--- src/rtl/pipe_regs_fd.sv ---
// -----------------------------------------------------------------------------
// pipe_regs_fd
//
// Pipeline-state block for a 5-stage MIPS core. It holds:
//   - the fetch PC register,
//   - the IF/ID pipeline register,
//   - the ID/EX pipeline register.
// It applies the stall, flush and redirect requests that come from the hazard
// unit and the Decode-stage branch comparator. Two saturating event counters
// (stall cycles, IF/ID flushes) are kept for performance debug.
//
// Parameters:
//   RESET_PC  PC value loaded on reset
//   CNT_W     width of the stall / flush event counters
//
// Ports:
//   clk, rst_n                  clock, asynchronous active-low reset
//   StallF, StallD              hold PC / hold IF/ID
//   FlushE                      clear ID/EX (bubble insert)
//   PCSrcD, PCBranchD           taken branch in Decode and its target
//   InstrF                      instruction fetched at PCF
//   CtrlD, RD1D, RD2D, SignImmD Decode control word and operands
//   RsD, RtD, RdD               Decode register specifiers
//   PCF                         fetch PC
//   InstrD, PCPlus4D, ValidD    IF/ID contents
//   CtrlE, RD1E, RD2E, SignImmE,
//   RsE, RtE, RdE, ValidE       ID/EX contents
//   StallCnt, FlushCnt          saturating event counters
//
// Every output comes straight from a flop; no input reaches an output
// without passing through a register.
// -----------------------------------------------------------------------------
module pipe_regs_fd #(
   parameter logic [31:0] RESET_PC = 32'h0000_0000,
   parameter int          CNT_W    = 16
) (
   input  logic             clk,
   input  logic             rst_n,
   input  logic             StallF,
   input  logic             StallD,
   input  logic             FlushE,
   input  logic             PCSrcD,
   input  logic [31:0]      PCBranchD,
   input  logic [31:0]      InstrF,
   input  logic [7:0]       CtrlD,
   input  logic [31:0]      RD1D,
   input  logic [31:0]      RD2D,
   input  logic [31:0]      SignImmD,
   input  logic [4:0]       RsD,
   input  logic [4:0]       RtD,
   input  logic [4:0]       RdD,
   output logic [31:0]      PCF,
   output logic [31:0]      InstrD,
   output logic [31:0]      PCPlus4D,
   output logic             ValidD,
   output logic [7:0]       CtrlE,
   output logic [31:0]      RD1E,
   output logic [31:0]      RD2E,
   output logic [31:0]      SignImmE,
   output logic [4:0]       RsE,
   output logic [4:0]       RtE,
   output logic [4:0]       RdE,
   output logic             ValidE,
   output logic [CNT_W-1:0] StallCnt,
   output logic [CNT_W-1:0] FlushCnt
);

   localparam logic [CNT_W-1:0] CNT_MAX = '1;
   localparam logic [CNT_W-1:0] CNT_ONE = {{(CNT_W-1){1'b0}}, 1'b1};

   // Sequential PC; the 32-bit add wraps naturally at 2^32.
   logic [31:0] pc_plus4;
   assign pc_plus4 = PCF + 32'd4;

   // An IF/ID flush only happens when the branch is actually resolved, i.e.
   // when Decode is not stalled (stale operands while stalled).
   logic flush_d;
   assign flush_d = PCSrcD && !StallD;

   // ---------------------------------------------------------------- PC
   // Stall wins over redirect: a stalled branch must not redirect yet.
   always_ff @(posedge clk or negedge rst_n) begin
      if (!rst_n) begin
         PCF <= RESET_PC;
      end else if (!StallF) begin
         PCF <= PCSrcD ? PCBranchD : pc_plus4;
      end
   end

   // ---------------------------------------------------------------- IF/ID
   // A cleared IF/ID (InstrD = 0) decodes as sll $0 = nop.
   always_ff @(posedge clk or negedge rst_n) begin
      if (!rst_n) begin
         InstrD   <= '0;
         PCPlus4D <= '0;
         ValidD   <= 1'b0;
      end else if (!StallD) begin
         if (PCSrcD) begin
            InstrD   <= '0;
            PCPlus4D <= '0;
            ValidD   <= 1'b0;
         end else begin
            InstrD   <= InstrF;
            PCPlus4D <= pc_plus4;
            ValidD   <= 1'b1;
         end
      end
   end

   // ---------------------------------------------------------------- ID/EX
   // No stall input: the hazard unit turns a Decode stall into a bubble here
   // via FlushE. A zero control word performs no register or memory write.
   always_ff @(posedge clk or negedge rst_n) begin
      if (!rst_n) begin
         CtrlE    <= '0;
         RD1E     <= '0;
         RD2E     <= '0;
         SignImmE <= '0;
         RsE      <= '0;
         RtE      <= '0;
         RdE      <= '0;
         ValidE   <= 1'b0;
      end else if (FlushE) begin
         CtrlE    <= '0;
         RD1E     <= '0;
         RD2E     <= '0;
         SignImmE <= '0;
         RsE      <= '0;
         RtE      <= '0;
         RdE      <= '0;
         ValidE   <= 1'b0;
      end else begin
         CtrlE    <= CtrlD;
         RD1E     <= RD1D;
         RD2E     <= RD2D;
         SignImmE <= SignImmD;
         RsE      <= RsD;
         RtE      <= RtD;
         RdE      <= RdD;
         ValidE   <= ValidD;
      end
   end

   // ---------------------------------------------------------------- counters
   // Saturating: once all-ones they stick until reset.
   always_ff @(posedge clk or negedge rst_n) begin
      if (!rst_n) begin
         StallCnt <= '0;
         FlushCnt <= '0;
      end else begin
         if (StallF && (StallCnt != CNT_MAX)) begin
            StallCnt <= StallCnt + CNT_ONE;
         end
         if (flush_d && (FlushCnt != CNT_MAX)) begin
            FlushCnt <= FlushCnt + CNT_ONE;
         end
      end
   end

endmodule
--- config.mk ---
export PLATFORM = ihp-sg13g2
export DESIGN_NAME = pipe_regs_fd
export DESIGN_NICKNAME = d
export VERILOG_FILES = /design/src/rtl/pipe_regs_fd.sv
export SDC_FILE = /design/constraint.sdc
export NUM_CORES = 1
export LEC_CHECK = 0
export BUFFER_PORTS_ARGS = -buffer_cell sg13g2_buf_2
export CORE_ASPECT_RATIO = 0.8
export CORE_UTILIZATION = 42
export CTS_CLUSTER_SIZE = 4
export DETAILED_ROUTE_END_ITERATION = 7
export PLACE_DENSITY = 0.71
export SLEW_MARGIN = 20
export SYNTH_ARGS = -nofsm -noshare
export SYNTH_HDL_FRONTEND = slang
export SYNTH_SLANG_ARGS = --single-unit
--- constraint.sdc ---
create_clock -name clk -period 1.5 [get_ports clk]
set_input_delay 0 -clock clk [delete_from_list [all_inputs] [get_ports clk]]
set_output_delay 0 -clock clk [all_outputs]
set_load 0.1 [all_outputs]
# Word level (Yosys, flattened, before mapping)
# Index checks and enable logic that the tools add are counted.
dict set report totals {
  out_inout_bits 249
  register_bits 249
}
dict set report op_classes {
  n_mux 12
  reduce_logical 4
  n_addsub 3
  n_eq_ne 2
}
# cell count
set op_table {}
lappend op_table {{two-way mux 32 bit} 6}
lappend op_table {{adder 16 x 1 -> 16 bit (second input constant)} 2}
lappend op_table {{adder 32 x 3 -> 32 bit (second input constant)} 1}
lappend op_table {{!= test 16 bit (second input constant)} 2}
lappend op_table {{two-way mux 5 bit} 3}
lappend op_table {{two-way mux 8 bit} 1}
lappend op_table {{logical AND 1 bit} 3}
lappend op_table {{two-way mux 1 bit} 2}
lappend op_table {{logical NOT 1 bit} 1}

# Logic depth before layout (Yosys ltp)
# Gate-level depths: netlist of the first run.
dict set report depth {
  word_depth 3
  depth_mapped 8
  depth_no_buf 5
}

# Worst setup path before layout of the first run
# Ideal clock, no wire load.
dict set report synth_path {
  path_type {register to register}
  from {register PCF[11]}
  to {register PCPlus4D[31]}
  slack_ns -0.245
  path_buffers 2
  setup_time_ns 0.127
  t_arrival_ns 1.617
  stages_incl_launch_ff 8
  path_cell_list {dfrbpq_1 -> buf_8 -> nand4_1 -> nor4_2 -> buf_8 -> nand4_1 -> xnor2_1 -> o21ai_1}
}
dict set report synth_via {
  elab_chain_cells 2
}
# element line
set synth_rtl {}
lappend synth_rtl {{start, declared} 52} ;# output logic [31:0] PCF,
lappend synth_rtl {{start signal, assigned} 86} ;# PCF <= PCSrcD ? PCBranchD : pc_plus4;
lappend synth_rtl {{adder 32 x 3 -> 32 bit} 73} ;# assign pc_plus4 = PCF + 32'd4;
lappend synth_rtl {{two-way mux 32 bit} 98} ;# if (PCSrcD) begin
lappend synth_rtl {{end signal, assigned} 104} ;# PCPlus4D <= pc_plus4;
lappend synth_rtl {{end, declared} 54} ;# output logic [31:0] PCPlus4D,
# Every way passes these cells.
# A chain may end at the register's enable or synchronous reset.

# Worst setup path in the final report of the first run
dict set report layout_path {
  from {register PCF[7]}
  to {register PCF[22]}
}
dict set report layout_via {
  elab_chain_cells 2
}
# element line
set layout_rtl {}
lappend layout_rtl {{adder 32 x 3 -> 32 bit} 73}
lappend layout_rtl {{two-way mux 32 bit} 86}
# Every way passes these cells.

==> results of run 1 <==
sequential cells by signal, summed over array words and instances (netlist names):
| name | flops |
|---|---|
| InstrD | 32 |
| RsE | 5 |
| CtrlE | 8 |
| FlushCnt | 16 |
| StallCnt | 16 |
| RD2E | 32 |
| RtE | 5 |
| PCF | 32 |
| PCPlus4D | 32 |
| RD1E | 32 |
| SignImmE | 32 |
| ValidD | 1 |
| RdE | 5 |
| ValidE | 1 |
metrics by stage:
step                      instances  hold slack [ns]  setup TNS (ns)
after CTS                      1741          0.00460               0
after detailed placement       1430            0.154               0
final                          1748           0.0318               0
after floorplan                 928           0.0901         -0.0167
after global routing           1748           0.0172               0
after global placement         1430            0.153               0
worst max-delay path, cell delays in order (launching register included):
cell and delay (ns):
dfrbpq_2 0.23, nand3_1 0.16, nor4_2 0.19, buf_8 0.12, buf_1 0.11, nand4_1 0.16
buf_1 0.12, or3_1 0.14, nand3_1 0.04
metal layers:
layer	wire (microns)	up-vias	global-route usage, %
Metal3	28900	358	21.6
Metal5	68	-	0
Metal1	-	4946	-
Metal4	2710	8	1.02
Metal2	31400	5040	31.7
power groups by stage:
stage	Clock (uW)	Combinational [uW]	Sequential [uW]
6_report	10900	4350	10200
5_1_grt	11200	4500	10200
4_1_cts	10700	4270	10100
3_5_place_dp	0	3910	10200
3_3_place_gp	0	3890	10200
2_1_floorplan	0	776	12300
synth_stat cells (all sizes together):
library cell,count
and2,9
nor2,20
and3,7
nand2,56
or2,3
or3,13
xor2,20
buf,70
nor2b,126
a22oi,25
o21ai,71
and4,7
inv,46
nor3,19
nand3,74
a21o,10
nor4,6
mux2,14
xnor2,28
dfrbpq,249
or4,2
a21oi,15
nand2b,15
a221oi,3
nand4,20
kinds of logic after synthesis:
logic type / Yosys count / share of synthesized area [%]
XOR/XNOR: 48 / 3.72
multiplexers: 14 / 1.36
AND/OR/NAND/NOR: 377 / 18.5
AO/OA/AOI/OAI: 124 / 6.52
buffers and inverters: 116 / 4.79
flip-flops: 249 / 65.1
path summary, 6_finish.rpt:
path                            slack, ns  cells after the start    startpoint      endpoint
worst min register to register       0.29                      2  PCPlus4D[19]  PCPlus4D[19]
min in group clk                     0.14                      4        FlushE        RdE[3]
worst max-delay path                 0.11                      8        PCF[7]       PCF[22]
max in group asynchronous            0.93                      4         rst_n     InstrD[9]
worst max register to register       0.11                      8        PCF[7]       PCF[22]
worst min-delay path                 0.03                      2         rst_n      RD2E[18]
layout make-up:
cell class	instances	area share, %
Multi-Input combinational cell	563	18.6
Timing Repair Buffer	791	28.0
Sequential cell	249	40.2
Inverter	46	0.822
Clock buffer	97	12.4
Clock inverter	2	0.0417
what timing repair did:
| item | in CTS | in global routing |
|---|---|---|
| hold endpoints to repair | 193 | 0 |
| setup buffers | 0 | 7 |
| endpoints found under the setup margin | 0 | 27 |
| hold buffers | 212 | 0 |
| gates resized for setup | 0 | 1 |
cells in the final DEF (no fill, tap or decap), types with 3 or more instances in the layout:
cell,netlist,routed
dfrbpq_2,0,28
xor2_1,20,20
nor4_1,5,3
a21oi_1,15,15
nand4_1,20,20
dlygate4sd3_1,0,212
a221oi_1,3,3
and4_1,7,7
nand2b_1,15,15
buf_16,0,80
buf_8,6,3
a22oi_1,25,25
buf_1,53,146
nand2_1,56,56
nor2b_1,126,126
o21ai_1,71,71
dfrbpq_1,249,221
nor2_1,20,20
nand3_1,74,74
inv_1,46,47
xnor2_1,28,28
nor4_2,1,3
or3_1,13,13
nor3_1,19,19
a21o_1,10,10
buf_2,7,445
and3_1,7,7
and2_1,9,9
mux2_1,14,14
==> results by group, run 1 <==
Run status
  • Status: complete, but fails checks
  • Violated checks: max-fanout violations

Pwr
  • Leak pwr: 1.19 uW
  • Switch Pwr: 6540 uW
  • Sequential Power Share: 40.0%
  • Clock share of power: 42.9%
  • Tot Pwr: 25400 uW
  • Worst vdd ir: 11.6 mV
  • P_int: 18900 uW
  • Pwr dens: 834 mW/mm^2
  • Switching share of power: 25.7%
  • Combinational Power Share: 17.1%

STA
  • Slew Limit Fails: 0
  • RSZ-0062 raised after global routing: false
  • Minimum clock period: 1.39 ns
  • Slew headroom: 86.3%
  • Worst clock skew: 0.00686 ns
  • Least-Margin Pin Slew: 0.345 ns
  • Final WS setup: 0.105 ns
  • Final period utilization: 93.0%
  • Final setup fails: 0
  • Pins over their fanout limit: 1
  • Final Hold Fails: 0
  • Achievable Freq: 717 MHz

Critical path
  • WP data required: 1.76 ns
  • Worst-path maximum fanout: 8
  • Kind of critical path: reg2reg
  • Arr. time, crit path: 1.65 ns
  • Type of origin of the critical path: register
  • Crit. End Element: register

Layout
  • Final instance area: 0.0305 sq mm
  • Fin util: 69.8%
  • Antenna diodes: 0
  • Register area: 0.0122 sq mm
  • Ratio of cells with drive above 1 in the final layout: 32.2%
  • Area Growth Syn to Fin: 62.6%
  • Multi-input gate area: 0.00566 sq mm
  • Net count, final: 1920
  • Filler cells: 1669

Floorplanning
  • Starting Density: 42.9%
  • Core Footprint: 0.0437 sq mm
  • Tap Cells: 0
  • Die area: 0.0607 sq mm
  • I/O Pins: 438
  • Chip Height: 224 microns
  • Chip width: 271 microns
  • FP Rows: 49

Synth
  • Syn. warnings: 1
  • Syn avg cell area: 20.2 sq um
  • Seq/Total Area, Yosys: 65.1%
  • Cells after synthesis: 928
  • Distinct cells, synth: 30
  • Mapped Nets: 1117
  • Top post-synthesis cells by area: dfrbpq_1 65%, nor2b_1 6.1%, nand3_1 3.6%
  • Post-Syn Area: 0.0187 sq mm
  • Post-synth top area share: 65.1%
  • Largest area contributor in the netlist: dfrbpq_1
  • Post-synthesis register bit count: 249

Route
  • DRT antenna net count: 0
  • Vias: 10352
  • Routed vias/inst: 5.92
  • Initial DRT Pass Iterations: 4
  • Post-Route WL: 63100 microns
  • # DRC: 0
  • Initial DRC count: 691
  • DR WL/cell: 36.1 microns

Global route
  • Initial antenna violation count: 0
  • Grt total ovfl: 0
  • First-pass GRT wire length: 91800 microns
  • All-Layer GR Usage: 13.4%
  • Vias in the first global route: 10924
  • Pin count of the biggest net entering global routing: 17

CTS
  • Clock-pin slew on the worst setup and hold paths: 0.02 ns
  • Clk sinks: 249
  • Clk Tree Root Cell: buf_8
  • Clk Latency, worst-skew pair: 0.38 ns
  • CTS tree: built
  • CTS Buf Count: 80
  • H-Tree Depth: 4
  • Clk buf depth: 3

Place
  • Placed Instance Area: 0.0231 sq mm
  • # port buffers: 437
  • Worst slack at placement: 0.0600 ns
  • GPL Wtd Cong: 0.650
  • Detailed Place HPWL: 39800 microns

Run
  • Maxcap violations: 0

Hold path
  • Min-Delay Path Class: in2async
Note: power is estimated with default switching activity, not from simulation.
==> run 2: changes to the inputs <==
==> constraint.sdc (replaced) <==
create_clock -name clk -period 1.74 [get_ports clk]
set_input_delay 0 -clock clk [delete_from_list [all_inputs] [get_ports clk]]
set_output_delay 0 -clock clk [all_outputs]
set_load 0.1 [all_outputs]
==> run 2 against run 1 <==
The run still ends with max-fanout violations unresolved. Fmax fell by 11%. Global-route usage fell by 0.18 points. Sequential share of layout area rose by 0.46 points. Routed wire length fell by 0.93%. Final area fell by 1.5%. Clock power fell by 15%. Count of clock-buffer cells in the layout fell by 13. Utilization fell by 1.1 points. Setup slack improved by 0.069 ns. Combinational power fell by 15%. First-iteration DRC count fell by 4.5%. Sequential power fell by 14%. Critical endpoint is now PCF[30]. Highest routed layer unchanged.
==> results by group, run 2 (same netlist as run 1, synthesis figures left out) <==
STA
  • Worst clock skew: 0.00580 ns (-0.00105 ns)
  • Pins over their fanout limit: 1 (unchanged)
  • Final WS setup: 0.175 ns (+0.0695 ns)
  • Final setup fails: 0 (unchanged)
  • RSZ-0062 raised after global routing: false
  • Setup_tns: 0 ns (unchanged)
  • Slew headroom: 81.0% (-5.2 points)
  • Minimum clock period: 1.57 ns (+0.171 ns)
  • Achievable Freq: 639 MHz (-11%)
  • Hold_ws: 0.140 ns (+0.108 ns)
  • Slew Limit Fails: 0 (unchanged)
  • Final Hold Fails: 0 (unchanged)
  • Least-Margin Pin Slew: 0.475 ns (+0.131 ns)
  • Final period utilization: 90.0% (-3.0 points)

Pwr
  • Pwr dens: 724 mW/mm^2 (-13%)
  • Clock share of power: 42.7% (-0.2 points)
  • Worst vdd ir: 10.7 mV (-7.8%)
  • Switching share of power: 25.7% (about the same)
  • Sequential Power Share: 40.2% (+0.2 points)
  • Combinational Power Share: 17.1% (about the same)
  • Switch Pwr: 5590 uW (-15%)
  • P_int: 16100 uW (-14%)
  • Tot Pwr: 21700 uW (-14%)
  • Leak pwr: 1.21 uW (+1.5%)

CTS
  • CTS Buf Count: 80 (unchanged)
  • Clk sinks: 249 (unchanged)
  • Clk buf depth: 3 (unchanged)
  • Clock-pin slew on the worst setup and hold paths: 0.02 ns (about the same)
  • Post-cts resize count: 0 (unchanged)
  • H-Tree Depth: 4 (unchanged)
  • Clk Tree Root Cell: buf_8
  • CTS tree: built
  • Clk Latency, worst-skew pair: 0.39 ns (about the same)

Global route
  • Grt total ovfl: 0 (unchanged)
  • First-pass GRT wire length: 90200 microns (-1.7%)
  • All-Layer GR Usage: 13.2% (-0.18 points)
  • Pin count of the biggest net entering global routing: 17 (unchanged)
  • Vias in the first global route: 10821 (-0.94%)
  • Initial antenna violation count: 0 (unchanged)

Route
  • WL Metal2: 30600 microns (-2.4%)
  • Vias: 10324 (-0.27%)
  • DRT antenna net count: 0 (unchanged)
  • # DRC: 0 (unchanged)
  • Routed Metal3 length: 29000 microns (+0.30%)
  • Routed vias/inst: 6.03 (+1.9%)
  • Routed Metal4 length: 2760 microns (+1.9%)
  • Post-Route WL: 62500 microns (-0.93%)
  • DR WL/cell: 36.5 microns (+1.2%)
  • Initial DRC count: 660 (-4.5%)
  • Initial DRT Pass Iterations: 5 (+1)

Critical path
  • WP data required: 1.99 ns (+0.23 ns)
  • Top cell by count, worst path: nand4_1
  • Kind of critical path: reg2reg
  • CP Cell Sequence: nand4_1 -> nor4_2 -> buf_1 -> nand4_1 -> mux2_1 -> a221oi_1
  • Worst-path maximum fanout: 8 (unchanged)
  • Critical path's largest stage delay: 0.27 ns (+0.04 ns)
  • Crit. End Element: register
  • Arr. time, crit path: 1.81 ns (+0.16 ns)
  • Type of origin of the critical path: register
  • Critical path's slowest cell: nand4_1

Layout
  • Antenna diodes: 0 (unchanged)
  • Area Growth Syn to Fin: 60.1%
  • Commonest non-fill, non-tap cell in the layout: buf_2
  • Ratio of cells with drive above 1 in the final layout: 31.2% (-1.0 points)
  • Commonest cells after routing, fill and taps aside: 447 x buf_2, 248 x dfrbpq_1, 199 x dlygate4sd3_1, 126 x nor2b_1, 122 x buf_1
  • Filler cells: 1717 (+2.9%)
  • Non-filler cells, final: 1711 (-2.1%)
  • Net count, final: 1896 (-1.3%)

Place
  • GPL Wtd Cong: 0.643 (-1.1%)
  • # placed instances: 1426 (-0.28%)
  • Worst slack at placement: 0.201 ns (+0.141 ns)
  • Detailed Place HPWL: 40000 microns (+0.36%)
  • # port buffers: 437 (unchanged)

Floorplanning
  • I/O Pins: 438 (unchanged)
  • FP Rows: 49 (unchanged)
  • Tap Cells: 0 (unchanged)
  • Die area: 0.0607 sq mm (unchanged)
  • Chip Height: 224 microns (unchanged)
  • Core Footprint: 0.0437 sq mm (unchanged)
  • Chip width: 271 microns (unchanged)
  • Starting Density: 42.9% (unchanged)

Run status
  • Violated checks: max-fanout violations
  • Status: complete, but fails checks

Hold path
  • Min-Delay Path Class: in2reg

Run
  • Maxcap violations: 0 (unchanged)
==> run 2: layout make-up <==
class	count	area, sq um	area share [%]
Clock inverter	2	12.7	0.0423
Multi-Input combinational cell	563	5640	18.8
Timing Repair Buffer	767	8220	27.4
Clock buffer	84	3670	12.3
Inverter	46	250	0.835
Sequential cell	249	12200	40.7
==> run 2: through the flow <==
stage	utilization (%)	instance area [sq um]
final	68.7	30000
after global routing	68.7	30000
after CTS	68.7	30000
after detailed placement	52.8	23100
after global placement	52.8	23100
after floorplan	-	18700
==> run 2: what timing repair did <==
item | CTS | global route
endpoints found under the hold margin | 199 | 0
hold buffers | 199 | 0
endpoints found under the setup margin | 0 | 0
setup buffers | 0 | 0
==> run 2: power by group through the flow <==
stage	Sequential (uW)	Clock, uW	Combinational [uW]
after global placement	8740	0	3340
after detailed placement	8750	0	3350
after global routing	8780	9540	3840
final	8730	9270	3710
after CTS	8720	9150	3650
after floorplan	10600	0	655
==> run 2: worst paths after layout <==
kind	from	to	slack, ns	cells after the start
min in group asynchronous	rst_n	RD1E[28]	0.42	3
max in group asynchronous	rst_n	SignImmE[4]	0.65	5
min	FlushE	RD1E[2]	0.14	4
max reg2reg	PCF[10]	PCF[30]	0.17	6
max	PCF[10]	PCF[30]	0.17	6
min reg2reg	PCPlus4D[24]	PCPlus4D[24]	0.29	2
==> run 2: layer usage <==
| layer | track usage [%] | vias up | share of wire [%] |
|---|---|---|---|
| Metal5 | 0 | - | 0.17 |
| Metal4 | 0.879 | 10 | 4.4 |
| Metal3 | 21.8 | 332 | 46 |
| Metal2 | 30.9 | 5109 | 49 |
| Metal1 | - | 4873 | - |
==> run 2: worst max-delay path, delay by kind of cell, from the launching register on <==
| kind | cells | cell delay [ns] |
|---|---|---|
| multiplexers | 1 | 0.18 |
| flip-flops | 1 | 0.26 |
| AO/OA/AOI/OAI | 1 | 0.12 |
| AND/OR/NAND/NOR | 3 | 0.69 |
| buffers and inverters | 1 | 0.18 |
==> run 3: changes to the inputs <==
--- a/config.mk
+++ b/config.mk
@@ -5,12 +5,13 @@
 export SDC_FILE = /design/constraint.sdc
 export NUM_CORES = 1
 export LEC_CHECK = 0
+export ABC_AREA = 1
 export BUFFER_PORTS_ARGS = -buffer_cell sg13g2_buf_2
 export CORE_ASPECT_RATIO = 0.8
 export CORE_UTILIZATION = 42
 export CTS_CLUSTER_SIZE = 4
 export DETAILED_ROUTE_END_ITERATION = 7
-export PLACE_DENSITY = 0.71
+export PLACE_DENSITY = 0.72
 export SLEW_MARGIN = 20
 export SYNTH_ARGS = -nofsm -noshare
 export SYNTH_HDL_FRONTEND = slang
==> run 3 against run 2 <==
Sequential cell count unchanged. Cell count up 6.7%. Final area up 2.5%. Combinational power about the same. Sequential share of layout area down 0.89 points. Utilization up 7.2 points. The flow finishes with violations (max-fanout violations, negative setup slack). Sequential power down 1%. Die area down 5.6%.
==> results by group, run 3 <==
Synth
  • Cells after synthesis: 874 (-5.8%)
  • Distinct cells, synth: 23 (-23%)
  • Mapped Nets: 1063 (-4.8%)
  • Count leader, synth: dfrbpq_1
  • Post-synth top cells: 249 x dfrbpq_1, 124 x nor2b_1, 98 x nand2_1
  • Dominant synthesized flop cell: dfrbpq_1
  • Complex-gate fraction of the synthesized area: 7.11% (+0.59 points)
  • Post-Syn Area: 0.0175 sq mm (-6.5%)
  • Multiplexer area fraction after synthesis: 0.311% (-1.0 points)
  • Syn. warnings: 1 (unchanged)
  • Post-synthesis simple-gate area fraction: 16.4% (-2.1 points)
  • Syn avg cell area: 20.0 sq um (-0.70%)
  • Top post-synthesis cells by area: dfrbpq_1 70%, nor2b_1 6.4%, nand2_1 4.1%
  • Post-synth top area share: 69.6% (+4.5 points)
  • Post-synthesis register bit count: 249 (unchanged)
  • XOR/XNOR Fraction of Synth Area: 2.07% (-1.6 points)
  • Largest family of logic cells by synthesized area: simple AND/OR/NAND/NOR gates
  • Seq/Total Area, Yosys: 69.6% (+4.5 points)
  • Largest area contributor in the netlist: dfrbpq_1

Critical path
  • Critical path's largest stage delay: 0.18 ns (-0.09 ns)
  • Critical path's slowest cell: dfrbpq_2
  • Type of origin of the critical path: register
  • CP Cell Sequence: buf_2 -> buf_8 -> nand2_2 -> nor3_2 -> nand4_1 -> buf_2 -> nor3_2 -> buf_1 -> nand4_1 -> buf_2 -> nor3_2 -> nand4_1 -> nor3_2 -> nand4_1 -> nor3_2 -> nand3_1 -> a21oi_2 -> nand3_1 -> nand2_1
  • Worst-path maximum fanout: 2 (-6)
  • Arr. time, crit path: 2.54 ns (+0.73 ns)
  • WP data required: 2.00 ns (about the same)
  • Sum of buffers and inverters on the critical path: 5 (+4)
  • CP delay by family, top: simple AND/OR/NAND/NOR gates
  • R2r setup slk: -0.53 ns (-0.71 ns)
  • Crit. End Element: register
  • Kind of critical path: reg2reg
  • Top cell by count, worst path: nor3_2

Pwr
  • Pwr dens: 706 mW/mm^2 (-2.4%)
  • Worst vdd ir: 8.15 mV (-24%)
  • Sequential Power Share: 39.8% (-0.4 points)
  • Tot Pwr: 21700 uW (about the same)
  • Clock share of power: 43.1% (+0.4 points)
  • Combinational Power Share: 17.1% (about the same)
  • Switching share of power: 25.4% (-0.38 points)
  • P_int: 16200 uW (+0.50%)
  • Leak pwr: 0.986 uW (-18%)
  • Switch Pwr: 5500 uW (-1.5%)

Route
  • Routed vias/inst: 5.69 (-5.8%)
  • Post-Route WL: 62900 microns (+0.58%)
  • WL Metal2: 32700 microns (+6.8%)
  • # DRC: 0 (unchanged)
  • Routed Metal3 length: 27500 microns (-5.1%)
  • Initial DRT Pass Iterations: 5 (unchanged)
  • DR WL/cell: 34.4 microns (-5.7%)
  • Vias: 10376 (+0.50%)
  • DRT antenna net count: 0 (unchanged)
  • Initial DRC count: 649 (-1.7%)
  • Routed Metal4 length: 2580 microns (-6.7%)

Floorplanning
  • Chip width: 263 microns (-2.9%)
  • Die area: 0.0573 sq mm (-5.6%)
  • Tap Cells: 0 (unchanged)
  • Core Footprint: 0.0405 sq mm (-7.2%)
  • Chip Height: 218 microns (-2.8%)
  • I/O Pins: 438 (unchanged)
  • Starting Density: 43.3% (+0.34 points)
  • FP Rows: 47 (-4.1%)

Global route
  • Pin count of the biggest net entering global routing: 17 (unchanged)
  • Grt total ovfl: 0 (unchanged)
  • All-Layer GR Usage: 14.3% (+1.1 points)
  • Initial antenna violation count: 0 (unchanged)
  • First-pass GRT wire length: 92400 microns (+2.5%)
  • Vias in the first global route: 10924 (+0.95%)

STA
  • Slew headroom: 84.8% (+3.7 points)
  • Final period utilization: 131% (+41 points)
  • Final WS setup: -0.531 ns (-0.706 ns)
  • Pins over their fanout limit: 1 (unchanged)
  • Worst clock skew: 0.00624 ns (+0.000435 ns)
  • Final Hold Fails: 0 (unchanged)
  • Setup_tns: -10.95 ns (-10.95 ns)
  • Least-Margin Pin Slew: 0.382 ns (-0.0932 ns)
  • RSZ-0062 raised after global routing: true
  • Achievable Freq: 440 MHz (-31%)
  • Final setup fails: 45 (+45)
  • Slew Limit Fails: 0 (unchanged)
  • Hold_ws: 0.0699 ns (-0.0702 ns)
  • Minimum clock period: 2.27 ns (+0.706 ns)

Layout
  • Antenna diodes: 0 (unchanged)
  • Commonest cells after routing, fill and taps aside: 460 x buf_2, 233 x dfrbpq_1, 230 x buf_1, 210 x dlygate4sd3_1, 120 x nor2b_1
  • Non-filler cells, final: 1825 (+6.7%)
  • Ratio of cells with drive above 1 in the final layout: 35.8% (+4.6 points)
  • Filler cells: 1432 (-17%)
  • Net count, final: 1998 (+5.4%)
  • Area Growth Syn to Fin: 75.4%
  • Commonest non-fill, non-tap cell in the layout: buf_2

CTS
  • CTS tree: built
  • Clk Latency, worst-skew pair: 0.39 ns (about the same)
  • CTS Buf Count: 80 (unchanged)
  • Clk sinks: 249 (unchanged)
  • Clk buf depth: 3 (unchanged)
  • Clk Tree Root Cell: buf_8
  • H-Tree Depth: 4 (unchanged)
  • Clock-pin slew on the worst setup and hold paths: 0.02 ns (about the same)

Run
  • Maxcap violations: 0 (unchanged)

Place
  • # placed instances: 1430 (+0.28%)
  • GPL Wtd Cong: 0.654 (+1.7%)
  • Detailed Place HPWL: 37300 microns (-6.8%)
  • # port buffers: 437 (unchanged)
  • Worst slack at placement: -0.397 ns (-0.598 ns)

Run status
  • Status: complete, but fails checks
  • Violated checks: max-fanout violations, negative setup slack

Hold path
  • Min-Delay Path Class: in2reg
## run 3: what timing repair did
item / CTS / global route
endpoints found under the hold margin: 192 / 0
pin swaps: 25 / 32
gates cloned: 0 / 0
resized for setup: 30 / 48
setup buffers: 126 / 33
endpoints found under the setup margin: 38 / 65
hold buffers: 210 / 0
## run 3: path summary, 6_finish.rpt
kind                            cells past startpoint         from          end
worst max-delay path                               19       PCF[2]      PCF[30]
worst min-delay path                                3       FlushE     RD2E[16]
worst max register to register                     19       PCF[2]      PCF[30]
worst min register to register                      1  FlushCnt[6]  FlushCnt[6]
max in group asynchronous                           4        rst_n      RD1E[4]
min in group asynchronous                           2        rst_n       PCF[9]
## run 3: final cells by class
cell class,count,area [sq um],area share [%]
multi-input combinational,496,4820,15.7
timing repair buffer,895,9400,30.6
clock buffer,96,3760,12.2
inverter,87,515,1.68
clock inverter,2,12.7,0.0413
sequential,249,12200,39.8
## run 3: routing by layer
| layer | track usage (%) | vias to the layer above | part of all wire, % |
|---|---|---|---|
| Metal1 | - | 4911 | - |
| Metal2 | 35.6 | 5038 | 52 |
| Metal3 | 22.2 | 413 | 44 |
| Metal4 | 0.761 | 14 | 4.1 |
| Metal5 | 0 | - | 0.067 |
## run 3: worst register-to-register path, stage delays in order (launching register included)
cell,delay [ns]
dfrbpq_2,0.18
buf_2,0.08
buf_8,0.07
nand2_2,0.06
nor3_2,0.09
nand4_1,0.11
buf_2,0.12
nor3_2,0.08
buf_1,0.09
nand4_1,0.09
buf_2,0.10
nor3_2,0.09
nand4_1,0.17
nor3_2,0.12
nand4_1,0.17
nor3_2,0.12
nand3_1,0.13
a21oi_2,0.10
nand3_1,0.12
nand2_1,0.05
## run 3: kinds of logic (layout without fill, tap and decap cells)
| logic type | after synthesis | in the layout |
|---|---|---|
| compound gates | 131 | 131 |
| mux | 3 | 3 |
| simple gates | 337 | 337 |
| buf+inv | 129 | 1080 |
| flops | 249 | 249 |
| xor+xnor | 25 | 25 |
## run 3: through the flow
step	instance area (sq um)	utilization, %
2_1_floorplan	17700	-
3_3_place_gp	22500	55.6
3_5_place_dp	22500	55.6
4_1_cts	30700	75.8
5_1_grt	30700	75.9
6_report	30700	75.9
## run 3: power groups by stage
stage / logic [uW] / registers (uW) / clock network (uW)
after detailed placement: 3240 / 8650 / 0
after global placement: 3220 / 8630 / 0
after CTS: 3590 / 8610 / 9250
final: 3720 / 8630 / 9350
after floorplan: 479 / 10500 / 0
after global routing: 3850 / 8680 / 9620
